--- src/rtl/signal_conditioner.sv ---
// Three-channel synchroniser and debouncer feeding the first-signal detector.
// Each channel produces a clean level and a one-cycle rise pulse.
module signal_conditioner #(
  parameter int SYNC_STAGES = 2,
  parameter int DB_CYCLES   = 4
) (
  input  logic clk,
  input  logic rst,
  input  logic a_raw,
  input  logic b_raw,
  input  logic c_raw,
  output logic a,
  output logic b,
  output logic c,
  output logic a_rise,
  output logic b_rise,
  output logic c_rise,
  output logic any_active
);

  localparam int CW = $clog2(DB_CYCLES + 1);
  localparam logic [CW-1:0] TC = CW'(DB_CYCLES - 1);

  logic [2:0]             raw;
  logic [SYNC_STAGES-1:0] sync_q [3];
  logic [CW-1:0]          cnt_q  [3];
  logic [CW-1:0]          cnt_d  [3];
  logic [2:0]             s;
  logic [2:0]             lvl_q, lvl_d;
  logic [2:0]             rise_q, rise_d;
  logic                   any_q;

  assign raw = {c_raw, b_raw, a_raw};

  // Next level is computed combinationally so any_active registers on the same edge.
  always_comb begin
    s      = '0;
    lvl_d  = lvl_q;
    rise_d = '0;
    for (int i = 0; i < 3; i++) begin
      cnt_d[i] = '0;
      s[i]     = sync_q[i][SYNC_STAGES-1];
      if (s[i] != lvl_q[i]) begin
        if (cnt_q[i] == TC) begin
          lvl_d[i]  = s[i];
          rise_d[i] = s[i];
        end else begin
          cnt_d[i] = cnt_q[i] + CW'(1);
        end
      end
    end
  end

  always_ff @(posedge clk) begin
    if (rst) begin
      for (int i = 0; i < 3; i++) begin
        sync_q[i] <= '0;
        cnt_q[i]  <= '0;
      end
      lvl_q  <= '0;
      rise_q <= '0;
      any_q  <= 1'b0;
    end else begin
      for (int i = 0; i < 3; i++) begin
        sync_q[i] <= {sync_q[i][SYNC_STAGES-2:0], raw[i]};
        cnt_q[i]  <= cnt_d[i];
      end
      lvl_q  <= lvl_d;
      rise_q <= rise_d;
      any_q  <= |lvl_d;
    end
  end

  assign a          = lvl_q[0];
  assign b          = lvl_q[1];
  assign c          = lvl_q[2];
  assign a_rise     = rise_q[0];
  assign b_rise     = rise_q[1];
  assign c_rise     = rise_q[2];
  assign any_active = any_q;

endmodule

--- config.mk ---
export PLATFORM = ihp-sg13g2
export DESIGN_NAME = signal_conditioner
export DESIGN_NICKNAME = d
export VERILOG_FILES = /design/src/rtl/signal_conditioner.sv
export SDC_FILE = /design/constraint.sdc
export NUM_CORES = 1
export LEC_CHECK = 0
export BUFFER_PORTS_ARGS = -buffer_cell sg13g2_buf_2
export CORE_AREA = 25 25 88 91
export DETAILED_ROUTE_END_ITERATION = 7
export DIE_AREA = 0 0 113 116
export SLEW_MARGIN = 20
export SYNTH_ARGS = -nofsm -noshare
export SYNTH_HDL_FRONTEND = slang
export SYNTH_SLANG_ARGS = --single-unit
--- constraint.sdc ---
create_clock -name clk -period 2.5 [get_ports clk]
set_clock_uncertainty 0.2 [all_clocks]
set_input_delay 0.125 -clock clk [delete_from_list [all_inputs] [get_ports clk]]
set_output_delay 0.125 -clock clk [all_outputs]
set_load 0.005 [all_outputs]
# Word-level counts from Yosys, hierarchy flattened
# Memories as Yosys holds them, arrays and structs flattened.
# Cells that the tools add are included.
# Widths: inputs -> output; s select.
# totals
register_bits,7
ramBits,15
input_bits,5
mem_count,2
# op_classes
add_sub_neg,3
eq_ne,6
muxes,21
n_bitwise,12
n_reduce_logical,4
# mem_list
name,depth,word_bits,rd,rd_clocked_by_memory_dff,wr,line,rtl
cnt_q,3,3,3,0,3,26,logic [CW-1:0] cnt_q [3];
sync_q,3,2,3,0,3,25,logic [SYNC_STAGES-1:0] sync_q [3];
# ops
op,n
$mux 3,9
$reduce_or 3->1,4
$add 3x1->3 const B,3
$eq 3x2->1 const B,3
$mux 1,9
$mux 2,3
$not 1->1,6
$or 1x1->1,6
$ne 1x1->1,3

# Longest topological paths before layout
# Gate-level depths: netlist of the first run.
# logic_depth
word_depth,4
mapped_depth,4
mapped_depth_nobuf,4

# Least setup slack after synthesis of the first run
# OpenSTA, ideal clock, no wires.
# synth_timing
kind,flip-flop to flip-flop
start,memory cnt_q[0][3] (netlist bit)
end,"register any_q, in the netlist any_active"
t_arrival_ps,576
path_slack_ps,1603
path_stages_with_launch,5
period_less_slack_ps,897
cell_sequence,dfrbpq_1 > nand3b_1 > nand2_1 > a21oi_2 > or3_1
# synth_lines
item,line,rtl
from (decl),26,
to (signal assigned),70,any_q <= |lvl_d;
to (decl),31,logic any_q;

==> summary.txt, run 1 <==
Floorplan
  • Area of the placeable core: 4010 µm²
  • Die Area: approximately 13000 µm²
  • Horizontal die dimension: approximately 110 µm
  • Total number of tap cells: 0
  • Number of cell rows: 17
  • Y dimension of the die: around 120 µm
  • Top Ports: 12
  • Effective utilization at floorplan: 0.390

Drt
  • Detailed Routing Iterations Pass 1: 3
  • DR vias: 513
  • Remaining routing DRC violations: 0
  • Routed length on Metal2: 1.13 mm
  • Wire length on Metal3: about 730 µm
  • Number of violations reported at the end of detailed-routing iteration 0: 20
  • Average wire per cell in the routed design: between 15 and 20 µm
  • Routed via count divided by cell count: between 4 and 5
  • Sum of Metal4 wire segment lengths after detailed routing: 0 µm
  • Count of nets left with antenna violations after detail routing: 0
  • Wirelength, routed: between 1.5 and 2 mm

Clock tree
  • Clock latency reported for the late side of the worst-skew pair: approximately 0.18 ns
  • Number of buffers on the longest clock path: 2
  • Total clock buffers created by CTS: 5
  • TritonCTS clock tree: built
  • Number of levels in the clock H-tree: 2
  • Resized cells post-CTS: 0
  • Post CTS Setup Buffer Count: 0
  • Clock transition time at the flip-flop clock pins of the worst setup and hold paths: approximately 0.06 ns
  • Clock Root Buffer: buf_2
  • Clock sink total: 22

Synth
  • Cells taking the most area after synthesis: dfrbpq_1 69%, xnor2_1 5.6%, nor3_1 5.2%, nand2_1 4.2%, nor2b_1 3.5%
  • Mean post-synth cell area: between 20 and 25 µm²
  • Share of the synthesized area in the top cell type: 0.690
  • Synthesis-stage register bit count: 22
  • Count of yosys warnings during synthesis: 3
  • Count of distinct cell types in the synthesized netlist: 13
  • Synth Instances: just over 70
  • Largest area contributor in the netlist: dfrbpq_1
  • Synthesized cell area: 1560 µm²
  • Sequential cell area fraction in the yosys report: 0.690

STA
  • Pins over their fanout limit: 0
  • Crit path time final: between 0.9 and 1 ns
  • Final setup viols: 0
  • Post-route clock period utilization: 0.398
  • Fmax: 1010 MHz
  • Max transition margin: 0.926
  • Unrepaired setup endpoints after global routing: no
  • Transition at the pin with the smallest max-transition slack: 0.184 ns
  • Final hold viol count: 0
  • Total negative slack for setup checks: 0 ns
  • Worst-case setup margin in the final layout: approximately 1.5 ns
  • Final number of max-transition violations: 0

Final layout
  • Fraction of layout cells with a size suffix above 1: 0.167
  • Antenna cells: 0
  • Layout Area Growth over Synthesis: 23.1%
  • Top library cells by usage in the layout, fill and taps aside: 22 x dfrbpq_1, 22 x tiehi, 16 x buf_2
  • Final-stage net count: between 100 and 150
  • Layout Cell Area excl Fill: 1920 µm²
  • Fill count: roughly 240

Run status
  • Status: completed

Power and ir drop
  • Peak supply drop: 1.52 mV
  • Power Total: 607 µW
  • Cell leakage power: between 100 and 150 nW
  • Power density over the cells: roughly 320 nW/µm²

GRT
  • Initial antenna violation count: 0
  • Global route overflow: 0
  • Pin count of the biggest net entering global routing: 9
  • Vias in the first global route: between 500 and 600
  • Wire length of the first global-routing pass: slightly above 3 mm
  • Aggregate global-route resource usage: 0.0224

Worst setup path
  • Endpoint required time on the critical path: 2.37 ns
  • Critical Path Start Type: flip-flop
  • Capturing element type of the critical path: flip-flop
  • Kind of critical path: flip-flop to flip-flop
  • Maximum fanout encountered on the critical timing path: 4
  • Worst reg2reg setup slack: ~1.5 ns
  • Arrival @ worst endpoint: about 0.87 ns

Hold path
  • Worst hold path class: primary input to flip-flop

Placed design
  • Post-placement setup slack: approximately 1.5 ns
  • Placement Cell Area: 1820 µm²
  • Final GP Congestion: around 0.48
  • Total of buffers placed on input and output ports: 11

Flow run
  • Number of max-cap violations: 0
==> cells by family after synthesis <==
group	count (synthesis)	synth area share
buf+inv	5	0.0221
other cells	1	0.00465
compound gates	3	0.0279
flops	22	0.690
xor+xnor	6	0.0557
simple gates	34	0.200
==> metal layers <==
layer	part of all wire	vias up	track usage
Metal1	-	314	-
Metal5	0	-	0
Metal2	0.61	199	0.0552
Metal3	0.39	0	0.0361
Metal4	0	0	0
==> power breakdown <==
group	total [mW]	internal (mW)	switching (mW)
Clock	0.109	0.0423	0.0671
Combinational	0.0176	0.00816	0.00943
Sequential	0.480	0.478	0.00179
==> final cells by class <==
cell class                      count  area (µm²)  area share
Tie cell                           22         160      0.0830
Sequential cell                    22        1080       0.560
Timing Repair Buffer               17         171      0.0887
Multi-Input combinational cell     43         443       0.230
Inverter                            3        16.3     0.00849
Clock inverter                      2        10.9     0.00566
Clock buffer                        5        45.4      0.0236
==> worst max-delay path, cell delays in order (launching register included) <==
cell	delay, ns
dfrbpq_1	0.23
nand3b_1	0.15
or2_1	0.14
a21oi_2	0.06
or3_1	0.10
==> what timing repair did <==
action,CTS,global route
hold buffers,3,0
endpoints found under the hold margin,3,0
endpoints found under the setup margin,0,0
==> through the flow <==
stage	cells	hold WS, ns	utilization
after detailed placement	104	0.0483	0.453
after floorplan	92	-0.0214	-
after global routing	114	0.0445	0.480
after CTS	114	0.0216	0.480
final	114	0.0309	0.480
after global placement	104	0.0482	0.453
==> Yosys cell counts <==
| master | number |
|---|---|
| dfrbpq_1 | 22 |
| nor2b_1 | 6 |
| tiehi | 1 |
| xnor2_1 | 6 |
| nor4_1 | 3 |
| inv_1 | 3 |
| nand2_1 | 9 |
| or2_1 | 3 |
| buf_2 | 2 |
| or3_1 | 1 |
| nand3b_1 | 3 |
| nor3_1 | 9 |
| a21oi_2 | 3 |
==> worst paths after layout <==
path                           startpoint                 endpoint  cells past startpoint
setup / recovery   cnt_q[0][3]$_SDFF_PP0_    any_active$_SDFF_PP0_                      4
hold / removal                        rst  sync_q[0][1]$_SDFF_PP0_                      3
setup reg to reg   cnt_q[0][3]$_SDFF_PP0_    any_active$_SDFF_PP0_                      4
hold reg to reg   sync_q[0][0]$_SDFF_PP0_  sync_q[0][1]$_SDFF_PP0_                      1
==> state kept, by name, indices dropped and copies added, names as in the netlist <==
| name | count |
|---|---|
| rise_q | 3 |
| lvl_q | 3 |
| any_active | 1 |
| sync_q | 6 |
| cnt_q | 9 |
Power figures use the tool's default switching activity.
==> inputs of run 2 (changes only) <==
Clock period 2.5 ns to 0.8 ns, I/O delays scaled along.
==> run 2 against run 1 <==
Against the previous run:
- the run now ends with negative hold slack, negative setup slack unresolved
- critical endpoint unchanged
- cell area increased by 18%
- sequential share of layout area decreased by 7.6 points
- largest cell class unchanged
- sequential power increased to 3.1 times the previous value
==> summary.txt, run 2 (synthesis gave the netlist of run 1 again) <==
STA
  • Worst-case setup margin in the final layout: -0.164 ns
  • Transition at the pin with the smallest max-transition slack: around 0.21 ns
  • Pins over their fanout limit: 0
  • Total negative slack for setup checks: -0.949 ns
  • Max transition margin: 0.915
  • Unrepaired setup endpoints after global routing: yes
  • Final number of max-transition violations: 0
  • Final setup viols: 14
  • Fmax: ~1000 MHz
  • Worst hold slack: -0.167 ns
  • Crit path time final: a little under 1 ns
  • Post-route clock period utilization: 1.21
  • Final hold viol count: 12

Placed design
  • Placed wire-length estimate: 1.59 mm
  • Final GP Congestion: between 0.4 and 0.5
  • Placed instance count: 120
  • Total of buffers placed on input and output ports: 11
  • Post-placement setup slack: -0.119 ns

Clock tree
  • Clock sink total: 22
  • Clock Root Buffer: buf_2
  • Clock latency reported for the late side of the worst-skew pair: approximately 0.20 ns
  • Clock transition time at the flip-flop clock pins of the worst setup and hold paths: approximately 0.060 ns
  • Hold Buf Count CTS: 3
  • TritonCTS clock tree: built
  • Total clock buffers created by CTS: 5
  • Number of buffers on the longest clock path: 2
  • Number of levels in the clock H-tree: 2

Drt
  • DR vias: approximately 610
  • Number of violations reported at the end of detailed-routing iteration 0: 24
  • Wirelength, routed: 2.30 mm
  • Sum of Metal4 wire segment lengths after detailed routing: between 15 and 20 µm
  • Routed length on Metal2: 1.50 mm
  • Top metal layer carrying routed signals: Metal4
  • Remaining routing DRC violations: 0
  • Average wire per cell in the routed design: 16.4 µm
  • Wire length on Metal3: between 700 and 800 µm
  • Detailed Routing Iterations Pass 1: 3
  • Routed via count divided by cell count: 4.36
  • Count of nets left with antenna violations after detail routing: 0

Floorplan
  • Die Area: between 10000 and 15000 µm²
  • Y dimension of the die: roughly 120 µm
  • Number of cell rows: 17
  • Total number of tap cells: 0
  • Horizontal die dimension: 113 µm
  • Effective utilization at floorplan: 0.390
  • Area of the placeable core: around 4000 µm²
  • Top Ports: 12

GRT
  • Pin count of the biggest net entering global routing: 8
  • Aggregate global-route resource usage: 0.0255
  • Global route overflow: 0
  • Initial antenna violation count: 0
  • Vias in the first global route: between 600 and 700
  • Wire length of the first global-routing pass: ~3.5 mm

Hold path
  • Worst hold path class: primary input to flip-flop

Final layout
  • Area taken by flip-flops and latches: between 1000 and 1500 µm²
  • Layout Area Growth over Synthesis: 44.7%
  • Final cell count without fillers: 140
  • Antenna cells: 0
  • Most common cell after layout, fill and taps aside: buf_2
  • Multi-input combinational cell area: 537 µm²
  • Largest register by flop count: cnt_q
  • Fraction of layout cells with a size suffix above 1: 0.364
  • Top library cells by usage in the layout, fill and taps aside: 24 x buf_2, 22 x tiehi, 19 x buf_1
  • Number of flip-flops in the largest register: 9
  • Fill count: about 220
  • Final-stage net count: 144
  • Largest registers: cnt_q x9, sync_q x6

Run status
  • Violated checks: negative hold slack, negative setup slack
  • Status: finished with violations

Worst setup path
  • Capturing element type of the critical path: flip-flop
  • Arrival @ worst endpoint: around 0.85 ns
  • Endpoint required time on the critical path: just under 0.7 ns
  • Critical Path Start Type: flip-flop
  • Maximum fanout encountered on the critical timing path: 3
  • Kind of critical path: flip-flop to flip-flop
  • Cell chain of the critical path: nand3b_1 > or2_1 > a21oi_2 > or3_1
  • Crit path largest cell delay: approximately 0.19 ns
  • Slowest cell on the critical path: dfrbpq_1
  • Worst reg2reg setup slack: -0.16 ns

Power and ir drop
  • Cell leakage power: 120 nW
  • Power density over the cells: ~860 nW/µm²
  • Peak supply drop: slightly below 5 mV
  • Power Total: ~1.9 mW

Flow run
  • Number of max-cap violations: 0
## run 2: report_power, final
part | internal (mW) | switching, mW
Clock | 0.146 | 0.219
Sequential | 1.50 | 0.00434
Combinational | 0.0341 | 0.0391
## run 2: area by class of cell
type                    instances  area share
repair buffers                 42       0.173
inverters                       3     0.00722
flip-flops and latches         22       0.484
clock buffers                   6      0.0233
clock inverters                 2     0.00482
multi-input cells              43       0.238
tie cells                      22      0.0706
## run 2: metal layers
layer | up-vias | track usage
Metal1 | 369 | -
Metal2 | 240 | 0.0735
Metal3 | 2 | 0.0328
Metal4 | 0 | 0
Metal5 | - | 0
## run 2: timing repair
action	CTS	global route
pin swaps	4	10
endpoints found under the setup margin	13	18
gates cloned	0	0
hold endpoints to repair	19	16
setup buffers	4	6
gates resized for setup	8	18
## run 2: worst max-delay path, delay by kind of cell, from the launching register on
kind,cells,cell delay (ns)
DFF,1,0.19
and+or+nand+nor,3,0.38
AOI/OAI and AO/OA,1,0.08
## run 2: per-stage QoR
step            util  area (µm²)
2_1_floorplan      -        1720
3_3_place_gp   0.487        1950
3_5_place_dp   0.487        1950
4_1_cts        0.531        2130
5_1_grt        0.564        2260
6_report       0.564        2260
## run 2: worst paths after layout
check                     startpoint  cells after the start                 endpoint
min                              rst                      2      lvl_q[0]$_SDFF_PP0_
max           cnt_q[0][8]$_SDFF_PP0_                      4    any_active$_SDFF_PP0_
max reg2reg   cnt_q[0][8]$_SDFF_PP0_                      4    any_active$_SDFF_PP0_
min reg2reg  sync_q[0][4]$_SDFF_PP0_                      1  sync_q[0][5]$_SDFF_PP0_
==> inputs of run 3 (changes only) <==
Clock period 0.8 ns to 1.1 ns, I/O delays scaled along.
==> run 3 against run 2 <==
Against the previous run:
- routed wire length down 17%
- die area unchanged
- combinational power down 43%
- the flow now finishes without violations
- largest cell class unchanged
- largest power group unchanged
- utilization down 8.0 points
- sequential power down 27%
- critical path type is now primary input to flip-flop
- first-iteration DRC count down 50%
- count of clock-buffer cells in the layout down 1
==> summary.txt, run 3 (synthesis gave the netlist of run 1 again) <==
Run status
  • Status: completed

Hold path
  • Worst min-delay path startpoint: sync_q[0][4]$_SDFF_PP0_
  • Hold EP: sync_q[0][5]$_SDFF_PP0_
  • Worst hold path class: flip-flop to flip-flop
  • Instance count along the most critical hold path: 1

Worst setup path
  • Capturing element type of the critical path: flip-flop
  • Critical Path Start Type: primary input
  • Kind of critical path: primary input to flip-flop
  • Worst reg-to-reg path cell count: 4
  • Worst r2r src: cnt_q[0][3]$_SDFF_PP0_
  • Worst reg2reg setup slack: approximately 0.11 ns
  • Maximum fanout encountered on the critical timing path: 8
  • Endpoint required time on the critical path: around 0.98 ns
  • Arrival @ worst endpoint: just under 0.9 ns
  • Worst reg2reg path endpoint: any_active$_SDFF_PP0_

Clock tree
  • Number of buffers on the longest clock path: 2
  • Clock transition time at the flip-flop clock pins of the worst setup and hold paths: approximately 0.06 ns
  • Clock sink total: 22
  • Clock latency reported for the late side of the worst-skew pair: ~0.19 ns
  • TritonCTS clock tree: built
  • Total clock buffers created by CTS: 5
  • Clock Root Buffer: buf_2
  • Post CTS Setup Buffer Count: 0
  • Number of levels in the clock H-tree: 2

Drt
  • Wirelength, routed: ~1.9 mm
  • Sum of Metal4 wire segment lengths after detailed routing: 43 µm
  • Remaining routing DRC violations: 0
  • Average wire per cell in the routed design: 16.7 µm
  • Number of violations reported at the end of detailed-routing iteration 0: 12
  • Detailed Routing Iterations Pass 1: 6
  • Count of nets left with antenna violations after detail routing: 0
  • Routed via count divided by cell count: around 4.4
  • Wire length on Metal3: between 700 and 800 µm
  • DR vias: ~500
  • Routed length on Metal2: roughly 1.2 mm

Placed design
  • Final GP Congestion: approximately 0.48
  • Total of buffers placed on input and output ports: 11

Floorplan
  • Effective utilization at floorplan: 0.390
  • Horizontal die dimension: 113 µm
  • Die Area: approximately 13000 µm²
  • Top Ports: 12
  • Number of cell rows: 17
  • Total number of tap cells: 0
  • Y dimension of the die: approximately 120 µm
  • Area of the placeable core: 4010 µm²

Final layout
  • Final-stage net count: 120
  • Layout Area Growth over Synthesis: 24.2%
  • Antenna cells: 0
  • Top library cells by usage in the layout, fill and taps aside: 22 x dfrbpq_1, 22 x tiehi, 16 x buf_2
  • Fraction of layout cells with a size suffix above 1: 0.165
  • Largest registers: cnt_q x9, sync_q x6
  • Number of flip-flops in the largest register: 9
  • Largest register by flop count: cnt_q

STA
  • Final number of max-transition violations: 0
  • Max transition margin: 0.929
  • Crit path time final: ~1 ns
  • Final hold viol count: 0
  • Final setup viols: 0
  • Post-route clock period utilization: 0.916
  • Transition at the pin with the smallest max-transition slack: 0.178 ns
  • Unrepaired setup endpoints after global routing: no
  • Total negative slack for setup checks: 0 ns
  • Fmax: around 990 MHz
  • Pins over their fanout limit: 0

GRT
  • Vias in the first global route: between 500 and 600
  • Initial antenna violation count: 0
  • Global route overflow: 0
  • Wire length of the first global-routing pass: about 3.2 mm
  • Aggregate global-route resource usage: 0.0242
  • Pin count of the biggest net entering global routing: 9

Power and ir drop
  • Peak supply drop: ~14 mV
  • Power density over the cells: between 700 and 800 nW/µm²
  • Power Total: between 1 and 1.5 mW
  • Cell leakage power: approximately 140 nW

Flow run
  • Number of max-cap violations: 0
## run 3: changes by cell type in the layout (fill, tap and decap cells not counted), moves of 3 or more
cell / previous run / this run
nand2_1: 6 / 9
dfrbpq_1: 13 / 22
nor4_2: 3 / 0
buf_2: 24 / 16
nand2_2: 3 / 0
nor4_1: 0 / 3
nor3_1: 2 / 9
buf_1: 19 / 3
nor3_2: 7 / 0
dfrbpq_2: 9 / 0
## run 3: layer usage
layer | GRT usage | share of wire | up-vias
Metal1 | - | - | 317
Metal2 | 0.0640 | 0.60 | 178
Metal3 | 0.0356 | 0.37 | 7
Metal4 | 0 | 0.022 | 0
Metal5 | 0 | 0 | -
## run 3: power by group
group,switching (mW),total (mW),internal (mW)
clock network,0.154,0.251,0.0961
logic,0.0215,0.0419,0.0204
registers,0.00437,1.09,1.09
total,0.180,1.38,1.20
## run 3: final cells by class
type                            count  area, µm²
Clock buffer                        5       45.4
Fill cell                         241       2070
Multi-Input combinational cell     43        443
Inverter                            3       16.3
Timing Repair Buffer               18        187
Sequential cell                    22       1080
Tie cell                           22        160
Clock inverter                      2       10.9
## run 3: how the worst max path moves through the flow
stage / from / to / slack (ns) / depth (start not counted)
3_5_place_dp: cnt_q[0][3]$_SDFF_PP0_ / any_active$_SDFF_PP0_ / 0.13 / 4
2_1_floorplan: cnt_q[0][3]$_SDFF_PP0_ / any_active$_SDFF_PP0_ / 0.20 / 4
5_1_grt: cnt_q[0][3]$_SDFF_PP0_ / any_active$_SDFF_PP0_ / 0.02 / 4
3_3_place_gp: cnt_q[0][3]$_SDFF_PP0_ / any_active$_SDFF_PP0_ / 0.15 / 4
4_1_cts: rst / any_active$_SDFF_PP0_ / 0.1 / 5
6_report: rst / any_active$_SDFF_PP0_ / 0.09 / 5
## run 3: through the flow
step	util	instance area (µm²)	hold slack, ns	worst slack (ns)	std cells
CTS	0.484	1940	0.0675	0.0953	115
global placement	0.453	1820	-0.00133	0.154	104
global route	0.484	1940	0.0817	0.0184	115
detailed placement	0.453	1820	0.00132	0.131	104
finish	0.484	1940	0.0665	0.0921	115
floorplan	-	1710	-0.0914	0.203	92
## run 3: critical path, cell delays in order
cell,delay (ns)
dlygate4sd3_1,0.34
buf_2,0.09
buf_1,0.18
a21oi_2,0.06
or3_1,0.16
## run 3: repair_timing
action	in CTS	in global routing
hold endpoints to repair	13	0
gates resized for setup	0	0
hold buffers	4	0
